--- src/rtl/menu_buf_pkg.sv ---
// Shared types and defaults for the menu/text character buffer and the
// writers that target it (arbiter, config-menu writer, status-line writer).
package menu_buf_pkg;

    typedef enum logic [1:0] {
        ARB    = 2'd0,
        LOCKED = 2'd1,
        CLEAR  = 2'd2
    } arb_state_t;

    localparam int MENU_COLS     = 80;
    localparam int MENU_ROWS     = 10;
    localparam int NUM_REQ_DEF   = 3;
    localparam int ADDR_W_DEF    = 10;
    localparam int DATA_W_DEF    = 8;
    localparam int BUF_DEPTH_DEF = MENU_COLS * MENU_ROWS;
    localparam int CNT_W         = 16;
    localparam logic [7:0] FILL_CHAR_DEF = 8'h20;

    // Linear buffer address of a row/column position on the menu screen.
    function automatic logic [ADDR_W_DEF-1:0] menu_addr(input int unsigned row,
                                                        input int unsigned col);
        return ADDR_W_DEF'(row * MENU_COLS + col);
    endfunction

endpackage

--- src/rtl/menu_buf_arbiter_rr_pick.sv ---
// rr_pick: combinational round-robin selector. Returns the first set bit of
// valid_i at or after ptr_i (wrapping at NUM_REQ) as a one-hot grant and index.
module rr_pick #(
    parameter int NUM_REQ = 3,
    parameter int IDX_W   = 2
) (
    input  logic [NUM_REQ-1:0] valid_i,
    input  logic [IDX_W-1:0]   ptr_i,
    output logic [NUM_REQ-1:0] grant_o,
    output logic [IDX_W-1:0]   idx_o,
    output logic               any_o
);

    // Scan offsets from farthest to nearest so the nearest valid writer wins.
    always_comb begin
        int cand;
        grant_o = '0;
        idx_o   = '0;
        any_o   = 1'b0;
        cand    = 0;
        for (int k = NUM_REQ - 1; k >= 0; k--) begin
            cand = int'(ptr_i) + k;
            if (cand >= NUM_REQ) begin
                cand = cand - NUM_REQ;
            end
            if (valid_i[cand]) begin
                grant_o       = '0;
                grant_o[cand] = 1'b1;
                idx_o         = IDX_W'(cand);
                any_o         = 1'b1;
            end
        end
    end

endmodule

--- src/rtl/menu_buf_arbiter.sv ---
// menu_buf_arbiter: round-robin write arbiter with burst lock and a built-in
// clear sequencer in front of the menu/text buffer BRAM write port.
// Optional feature macro: MENU_ARB_STATS_EN adds per-writer 16-bit saturating
// counters of in-range writes on grant_cnt_out.
module menu_buf_arbiter
    import menu_buf_pkg::*;
#(
    parameter int NUM_REQ   = NUM_REQ_DEF,
    parameter int ADDR_W    = ADDR_W_DEF,
    parameter int DATA_W    = DATA_W_DEF,
    parameter int BUF_DEPTH = BUF_DEPTH_DEF,
    parameter logic [DATA_W-1:0] FILL_CHAR = DATA_W'(FILL_CHAR_DEF)
) (
    input  logic                      clk_in,
    input  logic                      rst_n_in,
    input  logic [NUM_REQ-1:0]        req_valid_in,
    input  logic [NUM_REQ-1:0]        req_lock_in,
    input  logic [NUM_REQ*ADDR_W-1:0] req_addr_in,
    input  logic [NUM_REQ*DATA_W-1:0] req_data_in,
    output logic [NUM_REQ-1:0]        req_ready_out,
    input  logic                      clear_start_in,
    output logic                      clear_busy_out,
    output logic                      buf_we_out,
    output logic [ADDR_W-1:0]         buf_addr_out,
    output logic [DATA_W-1:0]         buf_data_out,
    output logic                      addr_err_out
`ifdef MENU_ARB_STATS_EN
    ,
    output logic [NUM_REQ*CNT_W-1:0]  grant_cnt_out
`endif
);

    localparam int IDX_W = $clog2(NUM_REQ);
    localparam logic [ADDR_W-1:0] LAST_ADDR = ADDR_W'(BUF_DEPTH - 1);
    localparam logic [ADDR_W:0]   DEPTH_EXT = (ADDR_W + 1)'(BUF_DEPTH);

    arb_state_t         state_q, state_d;
    logic [IDX_W-1:0]   rr_ptr_q, rr_ptr_d;
    logic [IDX_W-1:0]   owner_q, owner_d;
    logic               clear_pending_q, clear_pending_d;
    logic               clear_tail_q, clear_tail_d;
    logic [ADDR_W-1:0]  clr_addr_q, clr_addr_d;

    logic               buf_we_q, buf_we_d;
    logic [ADDR_W-1:0]  buf_addr_q, buf_addr_d;
    logic [DATA_W-1:0]  buf_data_q, buf_data_d;
    logic               addr_err_q, addr_err_d;

    logic [ADDR_W-1:0]  addr_arr [NUM_REQ];
    logic [DATA_W-1:0]  data_arr [NUM_REQ];
    logic [NUM_REQ-1:0] elig_mask;
    logic [NUM_REQ-1:0] pick_valid;
    logic [NUM_REQ-1:0] grant;
    logic [IDX_W-1:0]   win_idx;
    logic [IDX_W-1:0]   win_next;
    logic               xfer;
    logic [ADDR_W-1:0]  win_addr;
    logic [DATA_W-1:0]  win_data;
    logic               win_lock;
    logic               in_range;
    logic               start_acc;
    logic               clr_last;

    genvar gi;
    generate
        for (gi = 0; gi < NUM_REQ; gi++) begin : g_unpack
            assign addr_arr[gi] = req_addr_in[gi*ADDR_W +: ADDR_W];
            assign data_arr[gi] = req_data_in[gi*DATA_W +: DATA_W];
        end
    endgenerate

    rr_pick #(
        .NUM_REQ (NUM_REQ),
        .IDX_W   (IDX_W)
    ) u_rr_pick (
        .valid_i (pick_valid),
        .ptr_i   (rr_ptr_q),
        .grant_o (grant),
        .idx_o   (win_idx),
        .any_o   (xfer)
    );

    assign win_addr  = addr_arr[win_idx];
    assign win_data  = data_arr[win_idx];
    assign win_lock  = req_lock_in[win_idx];
    assign in_range  = ({1'b0, win_addr} < DEPTH_EXT);
    assign win_next  = (win_idx == IDX_W'(NUM_REQ - 1)) ? '0 : win_idx + 1'b1;
    assign clr_last  = (clr_addr_q == LAST_ADDR);
    // A start pulse during an active or finishing clear is ignored.
    assign start_acc = clear_start_in & ~clear_busy_out;

    assign req_ready_out  = grant;
    assign clear_busy_out = clear_pending_q | clear_tail_q;
    assign buf_we_out     = buf_we_q;
    assign buf_addr_out   = buf_addr_q;
    assign buf_data_out   = buf_data_q;
    assign addr_err_out   = addr_err_q;

    // State register: FSM state, round-robin pointer, lock owner, clear tracking.
    always_ff @(posedge clk_in) begin
        if (!rst_n_in) begin
            state_q         <= ARB;
            rr_ptr_q        <= '0;
            owner_q         <= '0;
            clear_pending_q <= 1'b0;
            clear_tail_q    <= 1'b0;
            clr_addr_q      <= '0;
        end else begin
            state_q         <= state_d;
            rr_ptr_q        <= rr_ptr_d;
            owner_q         <= owner_d;
            clear_pending_q <= clear_pending_d;
            clear_tail_q    <= clear_tail_d;
            clr_addr_q      <= clr_addr_d;
        end
    end

    // Next-state logic: grant/lock transitions and the clear walk.
    always_comb begin
        state_d         = state_q;
        rr_ptr_d        = rr_ptr_q;
        owner_d         = owner_q;
        clr_addr_d      = '0;
        clear_pending_d = clear_pending_q | start_acc;
        clear_tail_d    = 1'b0;
        case (state_q)
            ARB, LOCKED: begin
                if (xfer) begin
                    rr_ptr_d = win_next;
                    if (win_lock) begin
                        state_d = LOCKED;
                        owner_d = win_idx;
                    end else if (clear_pending_q || start_acc) begin
                        state_d = CLEAR;
                    end else begin
                        state_d = ARB;
                    end
                end else if (state_q == ARB && (clear_pending_q || start_acc)) begin
                    state_d = CLEAR;
                end
            end
            CLEAR: begin
                if (clr_last) begin
                    state_d         = ARB;
                    clear_pending_d = 1'b0;
                    clear_tail_d    = 1'b1;
                end else begin
                    clr_addr_d = clr_addr_q + 1'b1;
                end
            end
            default: state_d = ARB;
        endcase
    end

    // Output logic: who may be granted now, and what the BRAM port sees next.
    always_comb begin
        elig_mask = '0;
        case (state_q)
            ARB:     elig_mask = clear_pending_q ? '0 : '1;
            LOCKED: begin
                elig_mask          = '0;
                elig_mask[owner_q] = 1'b1;
            end
            default: elig_mask = '0;
        endcase
        pick_valid = req_valid_in & elig_mask;

        buf_we_d   = 1'b0;
        buf_addr_d = buf_addr_q;
        buf_data_d = buf_data_q;
        addr_err_d = 1'b0;
        if (state_q == CLEAR) begin
            buf_we_d   = 1'b1;
            buf_addr_d = clr_addr_q;
            buf_data_d = FILL_CHAR;
        end else if (xfer) begin
            if (in_range) begin
                buf_we_d   = 1'b1;
                buf_addr_d = win_addr;
                buf_data_d = win_data;
            end else begin
                addr_err_d = 1'b1;
            end
        end
    end

    // BRAM write-port registers (one cycle after the accepted beat).
    always_ff @(posedge clk_in) begin
        if (!rst_n_in) begin
            buf_we_q   <= 1'b0;
            buf_addr_q <= '0;
            buf_data_q <= '0;
            addr_err_q <= 1'b0;
        end else begin
            buf_we_q   <= buf_we_d;
            buf_addr_q <= buf_addr_d;
            buf_data_q <= buf_data_d;
            addr_err_q <= addr_err_d;
        end
    end

`ifdef MENU_ARB_STATS_EN
    generate
        for (gi = 0; gi < NUM_REQ; gi++) begin : g_stats
            logic [CNT_W-1:0] cnt_q;
            // Saturating count of this writer's in-range writes.
            always_ff @(posedge clk_in) begin
                if (!rst_n_in) begin
                    cnt_q <= '0;
                end else if (grant[gi] && in_range && (cnt_q != '1)) begin
                    cnt_q <= cnt_q + 1'b1;
                end
            end
            assign grant_cnt_out[gi*CNT_W +: CNT_W] = cnt_q;
        end
    endgenerate
`endif

endmodule
--- config.mk ---
export PLATFORM = asap7
export DESIGN_NAME = menu_buf_arbiter
export DESIGN_NICKNAME = d
export VERILOG_FILES = /design/src/rtl/menu_buf_pkg.sv /design/src/rtl/menu_buf_arbiter_rr_pick.sv /design/src/rtl/menu_buf_arbiter.sv
export SDC_FILE = /design/constraint.sdc
export NUM_CORES = 1
export LEC_CHECK = 0
export BUFFER_PORTS_ARGS = -buffer_cell BUFx2_ASAP7_75t_R
export CAP_MARGIN = 20
export CELL_PAD_IN_SITES_DETAIL_PLACEMENT = 0
export CELL_PAD_IN_SITES_GLOBAL_PLACEMENT = 2
export CORE_ASPECT_RATIO = 1.25
export CORE_UTILIZATION = 35
export CORNER = WC
export DETAILED_ROUTE_END_ITERATION = 8
export HOLD_SLACK_MARGIN = 6.0
export PLACE_DENSITY_LB_ADDON = 0.1
export SYNTH_ARGS = -nofsm -noshare
export SYNTH_HDL_FRONTEND = slang
export SYNTH_SLANG_ARGS = --single-unit
--- constraint.sdc ---
# times in ps, capacitances in fF
create_clock -name clk_in -period 810 [get_ports clk_in]
set_input_delay 121.5 -clock clk_in [delete_from_list [all_inputs] [get_ports clk_in]]
set_output_delay 121.5 -clock clk_in [all_outputs]
set_load 1 [all_outputs]
--- asap7_excerpts/config.mk ---
# Some lines of asap7/config.mk
# A value set with ?= is a default, which the design's own settings replace.
export DONT_USE_CELLS          = *x1p*_ASAP7* *xp*_ASAP7*
export DONT_USE_CELLS          += SDF* ICG*
export MIN_ROUTING_LAYER       ?= M2
export MIN_CLK_ROUTING_LAYER   ?= M4
export MAX_ROUTING_LAYER       ?= M7
--- asap7_excerpts/tech.lef ---
# Some lines of asap7/lef/asap7_tech_1x_201209.lef
LAYER M2
  TYPE ROUTING ;
  DIRECTION HORIZONTAL ;
  WIDTH 0.018 ;
  PITCH 0.045 0.036 ;
END M2
LAYER M3
  TYPE ROUTING ;
  DIRECTION VERTICAL ;
  PITCH 0.036 ;
  WIDTH 0.018 ;
END M3
LAYER M4
  TYPE ROUTING ;
  DIRECTION HORIZONTAL ;
  PITCH 0.048 ;
  WIDTH 0.024 ;
END M4
LAYER M5
  TYPE ROUTING ;
  DIRECTION VERTICAL ;
  PITCH 0.048 ;
  WIDTH 0.024 ;
END M5
LAYER M6
  TYPE ROUTING ;
  DIRECTION HORIZONTAL ;
  PITCH 0.064 ;
  WIDTH 0.032 ;
END M6
LAYER M7
  TYPE ROUTING ;
  DIRECTION VERTICAL ;
  PITCH 0.064 ;
  WIDTH 0.032 ;
  TYPE ROUTING ;
  DIRECTION VERTICAL ;
END M7
# Some lines of asap7/lef/asap7sc7p5t_28_R_1x_220121a.lef
SITE asap7sc7p5t
  CLASS CORE ;
  SIZE 0.054 BY 0.270 ;
END asap7sc7p5t
--- asap7_excerpts/setRC.tcl ---
# Some lines of asap7/setRC.tcl
# Resistance in kohm and capacitance in fF, per um of wire. Final timing uses extracted values instead.
set_layer_rc -layer M2 -resistance 4.62311E-02 -capacitance 1.84542E-01
set_layer_rc -layer M3 -resistance 3.63251E-02 -capacitance 1.53955E-01
set_layer_rc -layer M4 -resistance 2.03083E-02 -capacitance 1.89434E-01
set_layer_rc -layer M5 -resistance 1.93005E-02 -capacitance 1.71593E-01
set_layer_rc -layer M6 -resistance 1.18619E-02 -capacitance 1.76146E-01
set_layer_rc -layer M7 -resistance 1.25311E-02 -capacitance 1.47030E-01
set_wire_rc -signal -resistance 3.23151E-02 -capacitance 1.73323E-01
set_wire_rc -clock -resistance 5.13971E-02 -capacitance 1.44549E-01
--- asap7_excerpts/cells.lib ---
/* Parts of the Liberty data used for synthesis and timing (excerpt, values as in the source).
   Cells: for some kinds of gate, the type with the most total area after synthesis (run 1). Some
   cells of the worst setup path after layout (run 1) are included. Delay tables are given for some
   arcs of that path, cut to the rows and columns near its slews and loads. Further tables are
   examples, with their first few index points only. All files have the units and conditions of the
   first. Other cells, attributes and tables are omitted. */
/* asap7/lib/NLDM/asap7sc7p5t_AO_RVT_SS_nldm_211120.lib.gz */
library (asap7sc7p5t_AO_RVT_SS_nldm_211120) {
  delay_model : table_lookup;
  capacitive_load_unit (1,ff);
  leakage_power_unit : "1pW";
  time_unit : "1ps";
  voltage_unit : "1V";
  nom_temperature : 100;
  nom_voltage : 0.63;
  operating_conditions (PVT_0P63V_100C) {
    process : 1;
    temperature : 100;
    voltage : 0.63;
  }
  lu_table_template (delay_template_7x7_x1) {
    variable_1 : input_net_transition;
    variable_2 : total_output_net_capacitance;
  }
  cell (AO21x1_ASAP7_75t_R) {
    area : 0.08748;
    leakage_power () {
      value : 1595.57;
    }
    pin (Y) {
      direction : output;
      function : "(A1 * A2) + (B)";
      max_capacitance : 46.08;
    }
    pin (A1) {
      direction : input;
      capacitance : 0.514506;
    }
    pin (A2) {
      direction : input;
      capacitance : 0.528252;
    }
    pin (B) {
      direction : input;
      capacitance : 0.529141;
    }
  }
  cell (AO31x2_ASAP7_75t_R) {
    area : 0.23328;
    pin (Y) {
      direction : output;
      function : "(A1 * A2 * A3) + (B)";
      max_capacitance : 92.16;
      timing () {
        related_pin : "A2";
        timing_sense : positive_unate;
        timing_type : combinational;
        cell_rise (delay_template_7x7_x1) {
          index_1 ("20, 40, 80");
          index_2 ("2.88, 5.76, 11.52");
          values ( \
            "39.934, 50.0281, 69.0007", \
            "44.7059, 54.8367, 73.8046", \
            "52.5158, 62.8178, 81.9137" \
          );
        }
      }
    }
    pin (A1) {
      direction : input;
      capacitance : 1.02485;
    }
    pin (A2) {
      direction : input;
      capacitance : 0.952211;
    }
    pin (A3) {
      direction : input;
      capacitance : 0.942882;
    }
    pin (B) {
      direction : input;
      capacitance : 0.85922;
    }
  }
}
/* asap7/lib/NLDM/asap7sc7p5t_INVBUF_RVT_SS_nldm_220122.lib.gz */
library (asap7sc7p5t_INVBUF_RVT_SS_nldm_211120) {
  lu_table_template (delay_template_7x7_x1) {
    variable_1 : input_net_transition;
    variable_2 : total_output_net_capacitance;
  }
  cell (BUFx2_ASAP7_75t_R) {
    area : 0.0729;
    pin (Y) {
      direction : output;
      function : "A";
      max_capacitance : 92.16;
      timing () {
        related_pin : "A";
        timing_sense : positive_unate;
        timing_type : combinational;
        cell_rise (delay_template_7x7_x1) {
          index_1 ("80, 160");
          index_2 ("11.52, 23.04, 46.08");
          values ( \
            "80.8792, 117.768, 191.583", \
            "95.437, 132.318, 205.994" \
          );
        }
        cell_fall (delay_template_7x7_x1) {
          index_1 ("40, 80");
          index_2 ("1.44, 2.88, 5.76");
          values ( \
            "39.9892, 44.6455, 52.5143", \
            "51.0861, 56.051, 64.2226" \
          );
        }
      }
    }
    pin (A) {
      direction : input;
      capacitance : 0.5065;
    }
  }
  cell (INVx1_ASAP7_75t_R) {
    area : 0.04374;
    leakage_power () {
      value : 707.158;
    }
    pin (Y) {
      direction : output;
      function : "!A";
      max_capacitance : 46.08;
      timing () {
        related_pin : "A";
        timing_sense : negative_unate;
        timing_type : combinational;
        cell_rise (delay_template_7x7_x1) {
          index_1 ("80, 160");
          index_2 ("1.44, 2.88, 5.76");
          values ( \
            "36.0015, 49.924, 70.5385", \
            "47.861, 67.3146, 96.2208" \
          );
        }
        cell_fall (delay_template_7x7_x1) {
          index_1 ("80, 160");
          index_2 ("1.44, 2.88, 5.76");
          values ( \
            "32.2549, 44.0278, 61.344", \
            "43.8698, 60.0924, 84.6722" \
          );
        }
      }
    }
    pin (A) {
      direction : input;
      capacitance : 0.578766;
    }
  }
}
/* asap7/lib/NLDM/asap7sc7p5t_SEQ_RVT_SS_nldm_220123.lib */
library (asap7sc7p5t_SEQ_RVT_SS_nldm_220123) {
  lu_table_template (delay_template_7x7) {
    variable_1 : input_net_transition;
    variable_2 : total_output_net_capacitance;
  }
  power_lut_template (passive_power_template_7x1) {
    variable_1 : input_transition_time;
  }
  cell (DFFHQNx1_ASAP7_75t_R) {
    area : 0.2916;
    leakage_power () {
      value : 3148.24;
    }
    pin (QN) {
      direction : output;
      function : "IQN";
      max_capacitance : 46.08;
      timing () {
        related_pin : "CLK";
        timing_sense : non_unate;
        timing_type : rising_edge;
        cell_fall (delay_template_7x7) {
          index_1 ("20, 40");
          index_2 ("5.76, 11.52, 23.04");
          values ( \
            "114.813, 145.952, 203.077", \
            "121.647, 152.842, 209.916" \
          );
        }
      }
    }
    pin (CLK) {
      direction : input;
      capacitance : 0.446638;
      internal_power () {
        when : "(!D * !QN)";
        fall_power (passive_power_template_7x1) {
          index_1 ("5, 10, 20");
          values ( \
            "0.451302, 0.449199, 0.445102" \
          );
        }
      }
    }
    pin (D) {
      direction : input;
      capacitance : 0.524726;
    }
    ff (IQN,IQNN) {
      clocked_on : "CLK";
      next_state : "!D";
    }
  }
}
/* asap7/lib/NLDM/asap7sc7p5t_SIMPLE_RVT_SS_nldm_211120.lib.gz */
library (asap7sc7p5t_SIMPLE_RVT_SS_nldm_211120) {
  lu_table_template (delay_template_7x7_x1) {
    variable_1 : input_net_transition;
    variable_2 : total_output_net_capacitance;
  }
  cell (AND3x1_ASAP7_75t_R) {
    area : 0.08748;
    leakage_power () {
      value : 1507.8;
    }
    pin (Y) {
      direction : output;
      function : "(A * B * C)";
      max_capacitance : 46.08;
    }
    pin (A) {
      direction : input;
      capacitance : 0.548668;
    }
    pin (B) {
      direction : input;
      capacitance : 0.511133;
    }
    pin (C) {
      direction : input;
      capacitance : 0.510343;
    }
  }
  cell (NAND2x1_ASAP7_75t_R) {
    area : 0.08748;
    pin (Y) {
      direction : output;
      function : "(!A) + (!B)";
      max_capacitance : 46.08;
      timing () {
        related_pin : "A";
        timing_sense : negative_unate;
        timing_type : combinational;
        cell_fall (delay_template_7x7_x1) {
          index_1 ("20, 40");
          index_2 ("5.76, 11.52");
          values ( \
            "37.1576, 62.3612", \
            "42.6, 67.7948" \
          );
        }
      }
    }
    pin (A) {
      direction : input;
      capacitance : 0.924899;
    }
    pin (B) {
      direction : input;
      capacitance : 0.924444;
    }
  }
}
**Word-level counts from Yosys, hierarchy flattened**

Cells that the tools add are included.

- Flip-flop bits (word level): 38
- Input bits: 63
- Output and inout bits: 24

- Add/sub/neg operators: 7
- Magnitude comparators: 14
- Eq/ne operators: 6
- Mux-type cells: 59
- Bitwise operators: 9
- Reductions and logical operators: 19

Operator list:

| cell | count |
|---|---|
| $ge 32x1->1 const B | 3 |
| $lt 32x4->1 const B | 3 |
| $mux 32 | 3 |
| $ge 32x3->1 const B | 2 |
| $sub 32x3->32 const B | 2 |
| $mux 10 | 5 |
| $mux 1 | 21 |
| $bmux 10 s2 | 1 |
| $mux 2 | 9 |
| $mux 6 | 3 |
| $bmux 8 s2 | 1 |
| $mux 8 | 2 |
| $mux 3 | 4 |
| $add 10x1->10 const B | 1 |
| $eq 10x10->1 const B | 1 |
| $lt 10x10->1 const B | 1 |
| $reduce_and 2->1 | 5 |
| $bmux 1 s2 | 4 |
| $demux 1 s2 | 4 |
| $lt 2x3->1 const B | 2 |
| $pmux 3 s2 | 1 |
| $reduce_or 3->1 | 2 |
| $logic_and 1x1->1 | 5 |
| $eq 2x2->1 const B | 2 |
| other kinds (21) | 27 |

**Longest topological paths before layout**

Gate-level depths: netlist (run 1).

- Word-level depth: 20
- Mapped depth: 13
- Depth with buffers taken out: 9

**By module**

From an unflattened synthesis (run 1), not the netlist that was laid out.

- Cells, all modules: 306
- Area, all modules: 35.254 sq um

By module, submodules not included:

| module | times used | cells each | area an instance (sq um) |
|---|---|---|---|
| menu_buf_arbiter | 1 | 291 | 33.826 |
| rr_pick | 1 | 15 | 1.429 |

**Worst setup path after synthesis (run 1)**

OpenSTA, ideal clock, no wires.

- Path kind: register to register
- Start point: register state_q[0]
- End point: register buf_addr_q[8] (netlist: buf_addr_out[8])
- Library setup time: 27.6 ps
- Arrival: 553.1 ps
- Data required time: 782.4 ps
- Slack: 229.3 ps
- Stages on the path, launching flop included: 14
- Period minus slack after synthesis: 580.7 ps
- Cells stage by stage: DFFHQNx1 > BUFx6f > AND2x4 > AO21x2 > NAND3x2 > AO21x2 > INVx2 > BUFx6f > AO221x1 > AO21x1 > BUFx6f > NAND2x2 > OA211x2 > BUFx2

- Word-level cells in the longest chain between the ends: 16
- Elaborated cells on any way between the ends: 31

RTL lines:

| what | RTL line | RTL |
|---|---|---|
| from (decl) | menu_buf_arbiter.sv:37 | `arb_state_t state_q, state_d;` |
| from (signal assigned) | menu_buf_arbiter.sv:109 | `state_q <= state_d;` |
| $eq 2x1->1 / $logic_not 2->1 (equally long branches) | menu_buf_arbiter.sv:158 | `case (state_q)` |
| $pmux 3 s2 | menu_buf_arbiter.sv:158 |  |
| $and 3x3->3 | menu_buf_arbiter.sv:166 | `pick_valid = req_valid_in & elig_mask;` |
| $bmux 1 s2 | menu_buf_arbiter_rr_pick.sv:26 | `if (valid_i[cand]) begin` |
| $mux 1 (implied by the code) (2 in a row) | menu_buf_arbiter_rr_pick.sv:26 |  |
| $mux 2 (3 in a row) | menu_buf_arbiter_rr_pick.sv:26 |  |
| $not 2->3 (implied by the code) | menu_buf_arbiter.sv:83 | `assign win_addr = addr_arr[win_idx];` |
| $bmux 10 s2 | menu_buf_arbiter.sv:83 |  |
| $mux 10 (implied by the code) (2 in a row) | menu_buf_arbiter.sv:83 |  |
| $lt 10x10->1 / $mux 10 (equally long branches) | menu_buf_arbiter.sv:86, menu_buf_arbiter.sv:177 |  |
| $reduce_bool 2->1 (no line) / $mux 10 (equally long branches) | - |  |
| $reduce_and 2->1 (no line) / $mux 10 (equally long branches) | - |  |
| to (signal assigned) | menu_buf_arbiter.sv:196 | `buf_addr_q <= buf_addr_d;` |
| to (decl) | menu_buf_arbiter.sv:45 | `logic [ADDR_W-1:0] buf_addr_q, buf_addr_d;` |

Several ways; a longest one is shown, not always the timed one. The select of a mux whose other input is x is not followed.
A chain may end at the register's enable or synchronous reset.

**Worst setup path after layout (run 1)**

- Start point: register state_q[0]
- End point: output req_ready_out[1]

- Word-level cells in the longest chain between the ends: 9
- Elaborated cells on any way between the ends: 16

RTL lines:

| what | RTL line | RTL |
|---|---|---|
| $eq 2x1->1 / $logic_not 2->1 (equally long branches) | menu_buf_arbiter.sv:158 |  |
| $pmux 3 s2 (*) | menu_buf_arbiter.sv:158 |  |
| $and 3x3->3 (*) | menu_buf_arbiter.sv:166 |  |
| $bmux 1 s2 | menu_buf_arbiter_rr_pick.sv:26 |  |
| $mux 1 (implied by the code) (2 in a row) | menu_buf_arbiter_rr_pick.sv:26 |  |
| $mux 3 (2 in a row) | menu_buf_arbiter_rr_pick.sv:26 |  |
| $mux 3 (*) | menu_buf_arbiter_rr_pick.sv:26 |  |
| to (decl) | menu_buf_arbiter.sv:20 | `output logic [NUM_REQ-1:0] req_ready_out,` |

Every way passes the cells marked *; elsewhere a longest branch is shown, timed or not. The select of a mux whose other input is x is not followed.

**The excerpt's cells in the synthesized netlist (run 1)**

Cells by type:

| library cell | count | total area (sq um) |
|---|---|---|
| DFFHQNx1 | 38 | 11.081 |
| AND3x1 | 27 | 2.362 |
| AO21x1 | 27 | 2.362 |
| INVx1 | 48 | 2.100 |
| NAND2x1 | 24 | 2.100 |
| BUFx2 | 16 | 1.166 |
| AO31x2 | 2 | 0.467 |
| types not in the excerpt (26) | 126 | 15.746 |
| total | 308 | 37.383 |

**Cell delays on the worst setup path of the routed design (run 1)**

With extracted wires. A load is pins plus wire; the timer also models wire resistance, so a delay can differ from the table's value at that load.

- Path kind: register to output
- Clock arrival at the launching flip-flop: 80.0 ps

Arc by arc:

| library cell | pins | edge in and out | wire delay to the input (ps) | slew at the input (ps) | fanout | output load (fF) | arc delay (ps) |
|---|---|---|---|---|---|---|---|
| DFFHQNx1 | CLK to QN | rise to fall | 0.0 | 33.7 | 8 | 6.15 | 121.5 |
| INVx1 | A to Y | fall to rise | 0.3 | 87.2 | 3 | 2.84 | 51.0 |
| AO31x2 | A2 to Y | rise to rise | 0.3 | 61.9 | 4 | 3.21 | 49.8 |
| NAND2x1 | A to Y | rise to fall | 0.7 | 32.7 | 10 | 7.04 | 45.4 |
| NAND3x1 | B to Y | fall to rise | 1.7 | 74.8 | 7 | 3.88 | 63.6 |
| BUFx2 | A to Y | rise to rise | 0.2 | 86.7 | 20 | 15.69 | 93.4 |
| INVx1 | A to Y | rise to fall | 3.9 | 124.7 | 6 | 4.70 | 66.2 |
| BUFx2 | A to Y | fall to fall | 0.3 | 79.7 | 1 | 1.22 | 50.2 |

- Arrival: 628.6 ps
- Data required time: 688.5 ps
- Slack: 59.9 ps

==> results of run 1 <==
## critical path, delay by kind of cell (launching register included)
family                 cells  cell delay [ps]
AO/OA/AOI/OAI              1               50
flip-flops                 1              122
AND/OR/NAND/NOR            2              109
buffers and inverters      4              261
## synth_stat cells
| cell | n | area, um2 |
|---|---|---|
| NOR2x1 | 8 | 0.700 |
| DFFHQNx1 | 38 | 11.1 |
| AO32x1 | 1 | 0.117 |
| NAND2x1 | 24 | 2.10 |
| XOR2x2 | 2 | 0.321 |
| AND4x1 | 14 | 1.43 |
| OR3x1 | 7 | 0.612 |
| INVx2 | 1 | 0.0583 |
| AOI221x1 | 2 | 0.408 |
| OAI21x1 | 2 | 0.233 |
| OA31x2 | 7 | 1.53 |
| AOI211x1 | 13 | 2.27 |
| INVx1 | 48 | 2.10 |
| BUFx3 | 1 | 0.0875 |
| AOI21x1 | 7 | 0.816 |
| AO221x1 | 5 | 0.729 |
| OA21x2 | 4 | 0.408 |
| BUFx4f | 2 | 0.233 |
| BUFx6f | 5 | 0.729 |
| BUFx2 | 16 | 1.17 |
| AO21x1 | 27 | 2.36 |
| AO31x2 | 2 | 0.467 |
| OR4x1 | 2 | 0.204 |
| OR2x2 | 3 | 0.262 |
| AND2x4 | 1 | 0.146 |
| NOR3x1 | 1 | 0.160 |
| NAND3x2 | 1 | 0.292 |
| AO21x2 | 2 | 0.204 |
| NAND3x1 | 2 | 0.321 |
| OA211x2 | 18 | 2.10 |
| NAND2x2 | 1 | 0.146 |
| AND2x2 | 14 | 1.22 |
| AND3x1 | 27 | 2.36 |
## metrics by stage
| step | cells | utilization, % | hold slack [ps] | power, mW | cell area (um2) |
|---|---|---|---|---|---|
| after floorplan | 308 | - | 80.4 | 0.193 | 37.4 |
| after global placement | 458 | 42.4 | 84.3 | 0.212 | 44.2 |
| after detailed placement | 458 | 42.4 | 85.9 | 0.212 | 44.2 |
| after CTS | 466 | 43.4 | 84.5 | 0.243 | 45.2 |
| after global routing | 466 | 43.4 | 85.5 | 0.252 | 45.2 |
| final | 466 | 43.4 | 84.8 | 0.240 | 45.2 |
## worst max path at each step
| stage | slack [ps] | to | startpoint |
|---|---|---|---|
| final | 60 | req_ready_out[1] | state_q[0] |
| after floorplan | 229 | buf_addr_out[8] | state_q[0] |
| after CTS | 57 | req_ready_out[1] | state_q[0] |
| after global placement | 141 | buf_data_out[5] | state_q[0] |
| after global routing | 24 | req_ready_out[1] | state_q[0] |
| after detailed placement | 134 | buf_data_out[5] | state_q[0] |
## power groups by stage
stage	Sequential, mW	Combinational (mW)	Clock, mW
after floorplan	0.0757	0.118	0
after global placement	0.0796	0.132	0
after detailed placement	0.0795	0.132	0
after CTS	0.0776	0.133	0.0327
after global routing	0.0785	0.139	0.0339
final	0.0775	0.131	0.0318
## cell type report
type                       instances  area (um2)  share of cell area (%)
sequential                        38        11.1                    24.5
clock buffer                       7       0.919                    2.03
multi-input combinational        197        21.9                    48.5
tap                               84        2.45                    5.42
timing repair buffer              90        6.56                    14.5
inverter                          49        2.16                    4.78
clock inverter                     1      0.0729                   0.161
## kinds of logic (layout without fill, tap and decap cells)
| kind of cell | after synthesis | count (layout) | share of synthesized area (%) |
|---|---|---|---|
| simple gates | 105 | 105 | 26.6 |
| compound gates | 90 | 90 | 31.2 |
| buf+inv | 73 | 147 | 11.7 |
| flops | 38 | 38 | 29.6 |
| xor+xnor | 2 | 2 | 0.858 |
## layer usage
metal | global-route usage [%] | part of all wire (%) | up-vias
M7 | 0 | 0 | -
M6 | 0 | 0 | 0
M5 | 2.88 | 5.3 | 0
M4 | 3.20 | 9.0 | 46
M3 | 13.0 | 44 | 142
M2 | 14.9 | 41 | 1499
M1 | - | - | 1211
## flip-flops by register name (all words and copies together), names as in the netlist
signal	count
buf_addr_out	10
clr_addr_q	10
buf_data_out	8
owner_q	2
rr_ptr_q	2
state_q	2
addr_err_out	1
buf_we_out	1
clear_pending_q	1
clear_tail_q	1
==> flow_summary.yaml, run 1 <==
power:
  p_switching_uw: 92.5
  p_leak_nw: 480
  p_per_area_nw_per_um2: 5320
  pwr-share-comb_pct: 54.5
  switching_share_pct: 38.5
  seqPwrFrac_pct: 32.3
  p_clk_share_pct: 13.3
  p_int_uw: 147
  irDropWorstVdd_uv: 1880
worst_hold_path:
  worstHoldStart: "buf_addr_out[9]"
  min_to: "buf_addr_out[9]"
  hold_path_depth: 1
  hp-class: "register to register"
clock_tree:
  cts_buffers: 5
  clkLatencyLatePin_ps: 81
  root_buffer: "BUFx4"
  cts_tree: "built"
  cts.sinks: 38
  ctsResizeCount: 0
  h-tree-depth: 2
  cts_setup_buffers: 0
  ctsHoldBuffers: 0
  clk_pin_slew_ps: 34
  clockBufferDepth: 2
sta:
  hold_viol: 0
  max_slew_margin_pct: 42.2
  finalSetupViolCount: 0
  slew_violations: 0
  worst_pin_slew_ps: 185
  finalSetupTns_ps: 0
  finalCritPeriodShare_pct: 92.6
  fin_crit_ps: 750
  worst_clock_skew_ps: 4.78
  achievable-frequency_mhz: 1330
  rsz0062_at_grt: "no"
  setup_slack_ps: 59.9
detailed_routing:
  wl_m3_um: 374
  routed_wl_um: 842
  wl_per_cell_um: 1.81
  first_pass_iters: 3
  route.vias.total: 2898
  drc: 0
  m4_wirelength_um: 76
  drt_first_iter_violations: 55
  ant_nets: 0
  vias_per_cell: 6.22
  wl_m2_um: 347
layout:
  syn2layout_area_growth_pct: 20.8
  fin_nets: 444
  num_antenna_cells: 0
  num-fill-cells: 619
  layout-drive-gt1-share_pct: 40.3
  final_common_cell: "BUFx2"
  layout_common_cells: "BUFx2 (90), INVx1 (48), DFFHQNx1 (38), AND3x1 (27), AO21x1 (27)"
worst_setup_path:
  path_cells: "INVx1 > AO31x2 > NAND2x1 > NAND3x1 > BUFx2 > INVx1 > BUFx2"
  r2r_start: "state_q[0]"
  reg2reg_depth: 10
  cp-start-kind: "register"
  critical_path_class: "register to primary output"
  cp_slowest_stage_delay_ps: 122
  cp_slowest_cell: "DFFHQNx1"
  cp.arrival_ps: 629
  path_max_fanout: 20
  r2r_setup_slack_ps: 128
  reg2reg_to: "buf_data_out[5]"
  crit_required_ps: 689
  worstSetupEndpointType: "primary output"
status:
  outcome: "finished, final reports clean"
synth:
  syn_nets: 371
  synth.avg_cell_area_um2: 0.121
  syn-cell-area_um2: 37.4
  syn_inst: 308
  ys_seq_area_share_pct: 29.6
  yosys_warnings: 1
  ys_types: 33
  synth-seq-cells: 38
place:
  dpl.hpwl_um: 699
  place_ws_ps: 134
  port_buffers: 86
  gp_congestion: 0.548
floorplanning:
  io_pins: 87
  core_area_um2: 104
  start_util_pct: 35.9
  die_x_um: 11.2
  die_height_um: 13.6
  rows: 42
  die_area_um2: 152
grt:
  grt_first_pass_wirelength_mm: 1.33
  grt_max_degree: 21
  overflow: 0
  grt_use_total_pct: 6.93
  grt_pass1_vias: 2853
flow_run:
  maxCapViolCount: 0
Power figures use the tool's default switching activity.
==> run 2: changes to the inputs <==
CORE_UTILIZATION = 33   (was 35)
==> run 2 against run 1 <==
  * Wire length up 3.7%
  * Die area up 5.1%
  * Critical path depth unchanged
  * Flip-flop and latch count unchanged
  * Count of clock-buffer cells in the layout down 1
  * First-iteration DRC count down 1.8%
  * Critical endpoint unchanged
  * Worst hold slack better by 0.50 ps
  * Clock skew up 0.076 ps
  * Final cell count up 0.64%
  * Largest cell class unchanged
  * Largest power group unchanged
==> flow_summary.yaml, run 2 (same netlist as run 1, synthesis figures left out) <==
layout:
  num-fill-cells: 631
  final_cell_area_um2: 45.1
  syn2layout_area_growth_pct: 20.6
  fin_cells: 469
  final_common_cell: "BUFx2"
  num_antenna_cells: 0
  fin_nets: 445
  layout-drive-gt1-share_pct: 40.5
  layout_common_cells: "BUFx2 (91), INVx1 (48), DFFHQNx1 (38), AND3x1 (27), AO21x1 (27)"
worst_setup_path:
  critical_path_class: "register to primary output"
  worstSetupEndpointType: "primary output"
  reg2reg_to: "buf_addr_out[8]"
  cp.arrival_ps: 637
  crit_required_ps: 689
  cp-start-kind: "register"
  r2r_setup_slack_ps: 109
  r2r_start: "state_q[0]"
  reg2reg_depth: 9
  path_max_fanout: 20
sta:
  slew_violations: 0
  finalSetupTns_ps: 0
  finalCritPeriodShare_pct: 93.6
  achievable-frequency_mhz: 1320
  worst_clock_skew_ps: 4.86
  rsz0062_at_grt: "no"
  setup_slack_ps: 51.7
  finalSetupViolCount: 0
  hold_viol: 0
  worst_pin_slew_ps: 181
  max_slew_margin_pct: 43.4
  fin_crit_ps: 758
floorplanning:
  rows: 43
  start_util_pct: 34.1
  io_pins: 87
  die_x_um: 11.5
  die_area_um2: 160
  core_area_um2: 110
  die_height_um: 13.9
power:
  p_int_uw: 142
  irDropWorstVdd_uv: 1590
  p_clk_share_pct: 11.3
  total_power_uw: 236
  p_per_area_nw_per_um2: 5240
  p_leak_nw: 476
  switching_share_pct: 39.8
  seqPwrFrac_pct: 32.4
  pwr-share-comb_pct: 56.3
  p_switching_uw: 94.1
place:
  port_buffers: 86
  dpl.hpwl_um: 720
  place_area_um2: 44.3
  gp_congestion: 0.538
  placed_cells: 461
  place_ws_ps: 106
clock_tree:
  h-tree-depth: 2
  clockBufferDepth: 2
  clkLatencyLatePin_ps: 82
  cts_setup_buffers: 0
  ctsHoldBuffers: 0
  cts_buffers: 5
  cts_tree: "built"
  clk_pin_slew_ps: 36
  ctsResizeCount: 0
  cts.sinks: 38
  root_buffer: "BUFx4"
grt:
  grt_first_pass_wirelength_mm: 1.38
  grt_max_degree: 21
  grt_use_total_pct: 6.65
  grt_pass1_vias: 2846
  overflow: 0
detailed_routing:
  route.vias.total: 2901
  routed_wl_um: 873
  wl_m3_um: 389
  drt_first_iter_violations: 54
  first_pass_iters: 2
  wl_per_cell_um: 1.86
  wl_m2_um: 361
  ant_nets: 0
  vias_per_cell: 6.19
  drc: 0
  m4_wirelength_um: 77
flow_run:
  maxCapViolCount: 0
status:
  outcome: "finished, final reports clean"
worst_hold_path:
  hp-class: "input port to register"
  worstHoldStart: "rst_n_in"
  min_to: "addr_err_out"
  hold_path_depth: 2
[run 2: worst max path at each step]
stage	start	endpoint	slack, ps	depth (start not counted)
final	state_q[0]	req_ready_out[1]	52	7
after global routing	state_q[0]	req_ready_out[1]	25	7
after CTS	state_q[0]	req_ready_out[1]	48	7
after detailed placement	state_q[0]	buf_addr_out[8]	106	9
after global placement	state_q[0]	buf_addr_out[8]	115	9
after floorplan	state_q[0]	buf_addr_out[8]	229	13
[run 2: stage by stage]
stage,util [%],hold WS [ps]
after floorplan,-,80.4
after global placement,40.4,85.4
after detailed placement,40.4,86.1
after CTS,41.1,83.4
after global routing,41.1,83.7
final,41.1,85.3
[run 2: power groups by stage]
stage / clock, mW / combinational, mW / sequential, mW
after floorplan: 0 / 0.118 / 0.0757
after global placement: 0 / 0.134 / 0.0790
after detailed placement: 0 / 0.134 / 0.0787
after CTS: 0.0273 / 0.134 / 0.0767
after global routing: 0.0287 / 0.141 / 0.0774
final: 0.0267 / 0.133 / 0.0766
[run 2: layout make-up]
type / count / area, um2 / area share [%]
clock buffer: 6 / 0.627 / 1.39
clock inverter: 2 / 0.146 / 0.323
timing repair buffer: 91 / 6.63 / 14.7
multi-input combinational: 197 / 21.9 / 48.6
inverter: 49 / 2.16 / 4.79
tap: 86 / 2.51 / 5.56
sequential: 38 / 11.1 / 24.6
[run 2: worst max-delay path, stage by stage, from the launching register on]
cell and delay (ps):
DFFHQNx1 121, INVx1 49, AO31x2 50, NAND2x1 47
NAND3x1 67, BUFx2 94, INVx1 69, BUFx2 51
[run 2: layer usage]
metal / track usage, % / share of wire [%]
M7: 0 / 0
M6: 0 / 0
M5: 2.79 / 5.2
M4: 2.97 / 8.8
M3: 12.1 / 45
M2: 14.9 / 41
==> run 3: changes to the inputs <==
CTS_BUF_LIST = BUFx4_ASAP7_75t_R BUFx8_ASAP7_75t_R   (was default)
PLACE_DENSITY_LB_ADDON = 0.08   (was 0.1)
clock period = 720 ps   (was 810 ps; I/O delays follow)
==> run 3 against run 2 <==
  * First-iteration DRC count fell by 24%
  * Non-clock buffer count is the same
  * Critical path depth unchanged
  * Highest routed layer unchanged
==> flow_summary.yaml, run 3 (same netlist as run 1, synthesis figures left out) <==
status:
  outcome: "finished, final reports clean"
sta:
  finalSetupTns_ps: 0
  finalCritPeriodShare_pct: 95.7
  rsz0062_at_grt: "no"
  max_slew_margin_pct: 44.7
  hold_viol: 0
  achievable-frequency_mhz: 1450
  finalSetupViolCount: 0
  fin_crit_ps: 689
  worst_clock_skew_ps: 5.59
  slew_violations: 0
  worst_pin_slew_ps: 177
place:
  dpl.hpwl_um: 710
  port_buffers: 86
  place_area_um2: 44.3
  gp_congestion: 0.540
grt:
  grt_pass1_vias: 2811
  grt_use_total_pct: 6.75
  overflow: 0
  grt_first_pass_wirelength_mm: 1.39
  grt_max_degree: 21
worst_setup_path:
  cp-start-kind: "register"
  critical_path_class: "register to primary output"
  r2r_start: "state_q[0]"
  crit_buf_inv: 3
  cp_slowest_stage_delay_ps: 123
  reg2reg_depth: 9
  reg2reg_to: "buf_data_out[5]"
  cp.arrival_ps: 581
  path_cells: "AND2x4 > AO21x2 > NAND3x1 > NAND3x1 > BUFx4f > INVx1 > BUFx2"
  worstSetupEndpointType: "primary output"
  crit_required_ps: 612
  worst_path_most_repeated_cell: "NAND3x1"
  cp_slowest_cell: "DFFHQNx2"
  crit_family: "simple AND/OR/NAND/NOR gates"
  r2r_setup_slack_ps: 52
  path_max_fanout: 20
floorplanning:
  die_area_um2: 160
  core_area_um2: 110
  die_x_um: 11.5
  io_pins: 87
  die_height_um: 13.9
  start_util_pct: 34.1
  rows: 43
power:
  irDropWorstVdd_uv: 1650
  p_leak_nw: 476
  p_per_area_nw_per_um2: 5840
layout:
  layout-drive-gt1-share_pct: 41.0
  post-route-util_pct: 41.1
  final_cell_area_um2: 45.1
  num-fill-cells: 635
  syn2layout_area_growth_pct: 20.6
  num_antenna_cells: 0
  fin_nets: 445
  layout_common_cells: "BUFx2 (90), INVx1 (48), DFFHQNx1 (36), AND3x1 (27), AO21x1 (27)"
  final_common_cell: "BUFx2"
clock_tree:
  clockBufferDepth: 2
  clk_pin_slew_ps: 34
  cts_tree: "built"
  cts.sinks: 38
  cts_buffers: 5
  h-tree-depth: 2
  clkLatencyLatePin_ps: 82
  root_buffer: "BUFx4"
detailed_routing:
  vias_per_cell: 6.20
  wl_per_cell_um: 1.85
  ant_nets: 0
  drt_first_iter_violations: 41
  drc: 0
  first_pass_iters: 3
  route.vias.total: 2909
  routed_wl_um: 866
worst_hold_path:
  hold_path_depth: 2
  min_to: "state_q[0]"
  worstHoldStart: "rst_n_in"
  hp-class: "input port to register"
flow_run:
  maxCapViolCount: 0
-- run 3: report_power, final --
group          switching (mW)  internal [mW]  total (mW)
registers              0.0113         0.0762      0.0875
clock network          0.0167         0.0109      0.0275
logic                  0.0770         0.0708       0.148
total                   0.105          0.158       0.263
-- run 3: final cells by class --
| class | instances | area [um2] | share of cell area (%) |
|---|---|---|---|
| flip-flops and latches | 38 | 11.1 | 24.6 |
| clock inverters | 3 | 0.190 | 0.420 |
| multi-input cells | 197 | 21.9 | 48.6 |
| well taps | 86 | 2.51 | 5.56 |
| clock buffers | 5 | 0.510 | 1.13 |
| repair buffers | 91 | 6.68 | 14.8 |
| inverters | 49 | 2.16 | 4.79 |
-- run 3: repair_timing --
item	in CTS	in global routing
hold buffers	0	0
pin swaps	0	0
endpoints found under the setup margin	1	1
setup buffers	0	0
gates resized for setup	1	3
-- run 3: through the flow --
| step | power, mW | hold slack, ps | setup slack (ps) | instances |
|---|---|---|---|---|
| CTS | 0.266 | 73.7 | 8.68 | 469 |
| global route | 0.277 | 70.6 | 2.82 | 469 |
| floorplan | 0.217 | 80.4 | 139 | 308 |
| global placement | 0.239 | 84.5 | 66.5 | 461 |
| finish | 0.263 | 73.2 | 31.2 | 469 |
| detailed placement | 0.239 | 84.8 | 53.0 | 461 |
-- run 3: worst max path at each step --
| stage | start | endpoint | slack (ps) | cells past startpoint |
|---|---|---|---|---|
| final | state_q[0] | req_ready_out[1] | 31 | 7 |
| after global routing | state_q[0] | req_ready_out[1] | 3 | 7 |
| after CTS | state_q[0] | req_ready_out[1] | 9 | 7 |
| after detailed placement | state_q[0] | buf_addr_out[8] | 53 | 8 |
| after global placement | state_q[1] | buf_addr_out[8] | 67 | 7 |
| after floorplan | state_q[0] | buf_addr_out[8] | 139 | 13 |
-- run 3: per-layer routing --
layer | part of all wire, % | wire length [um] | global-route usage, % | vias up
M1 | - | - | - | 1214
M2 | 41 | 355 | 15.0 | 1517
M3 | 44 | 385 | 12.1 | 130
M4 | 8.9 | 77 | 3.27 | 48
M5 | 5.4 | 47 | 2.97 | 0
M6 | 0 | 0 | 0 | 0
M7 | 0 | 0 | 0 | -
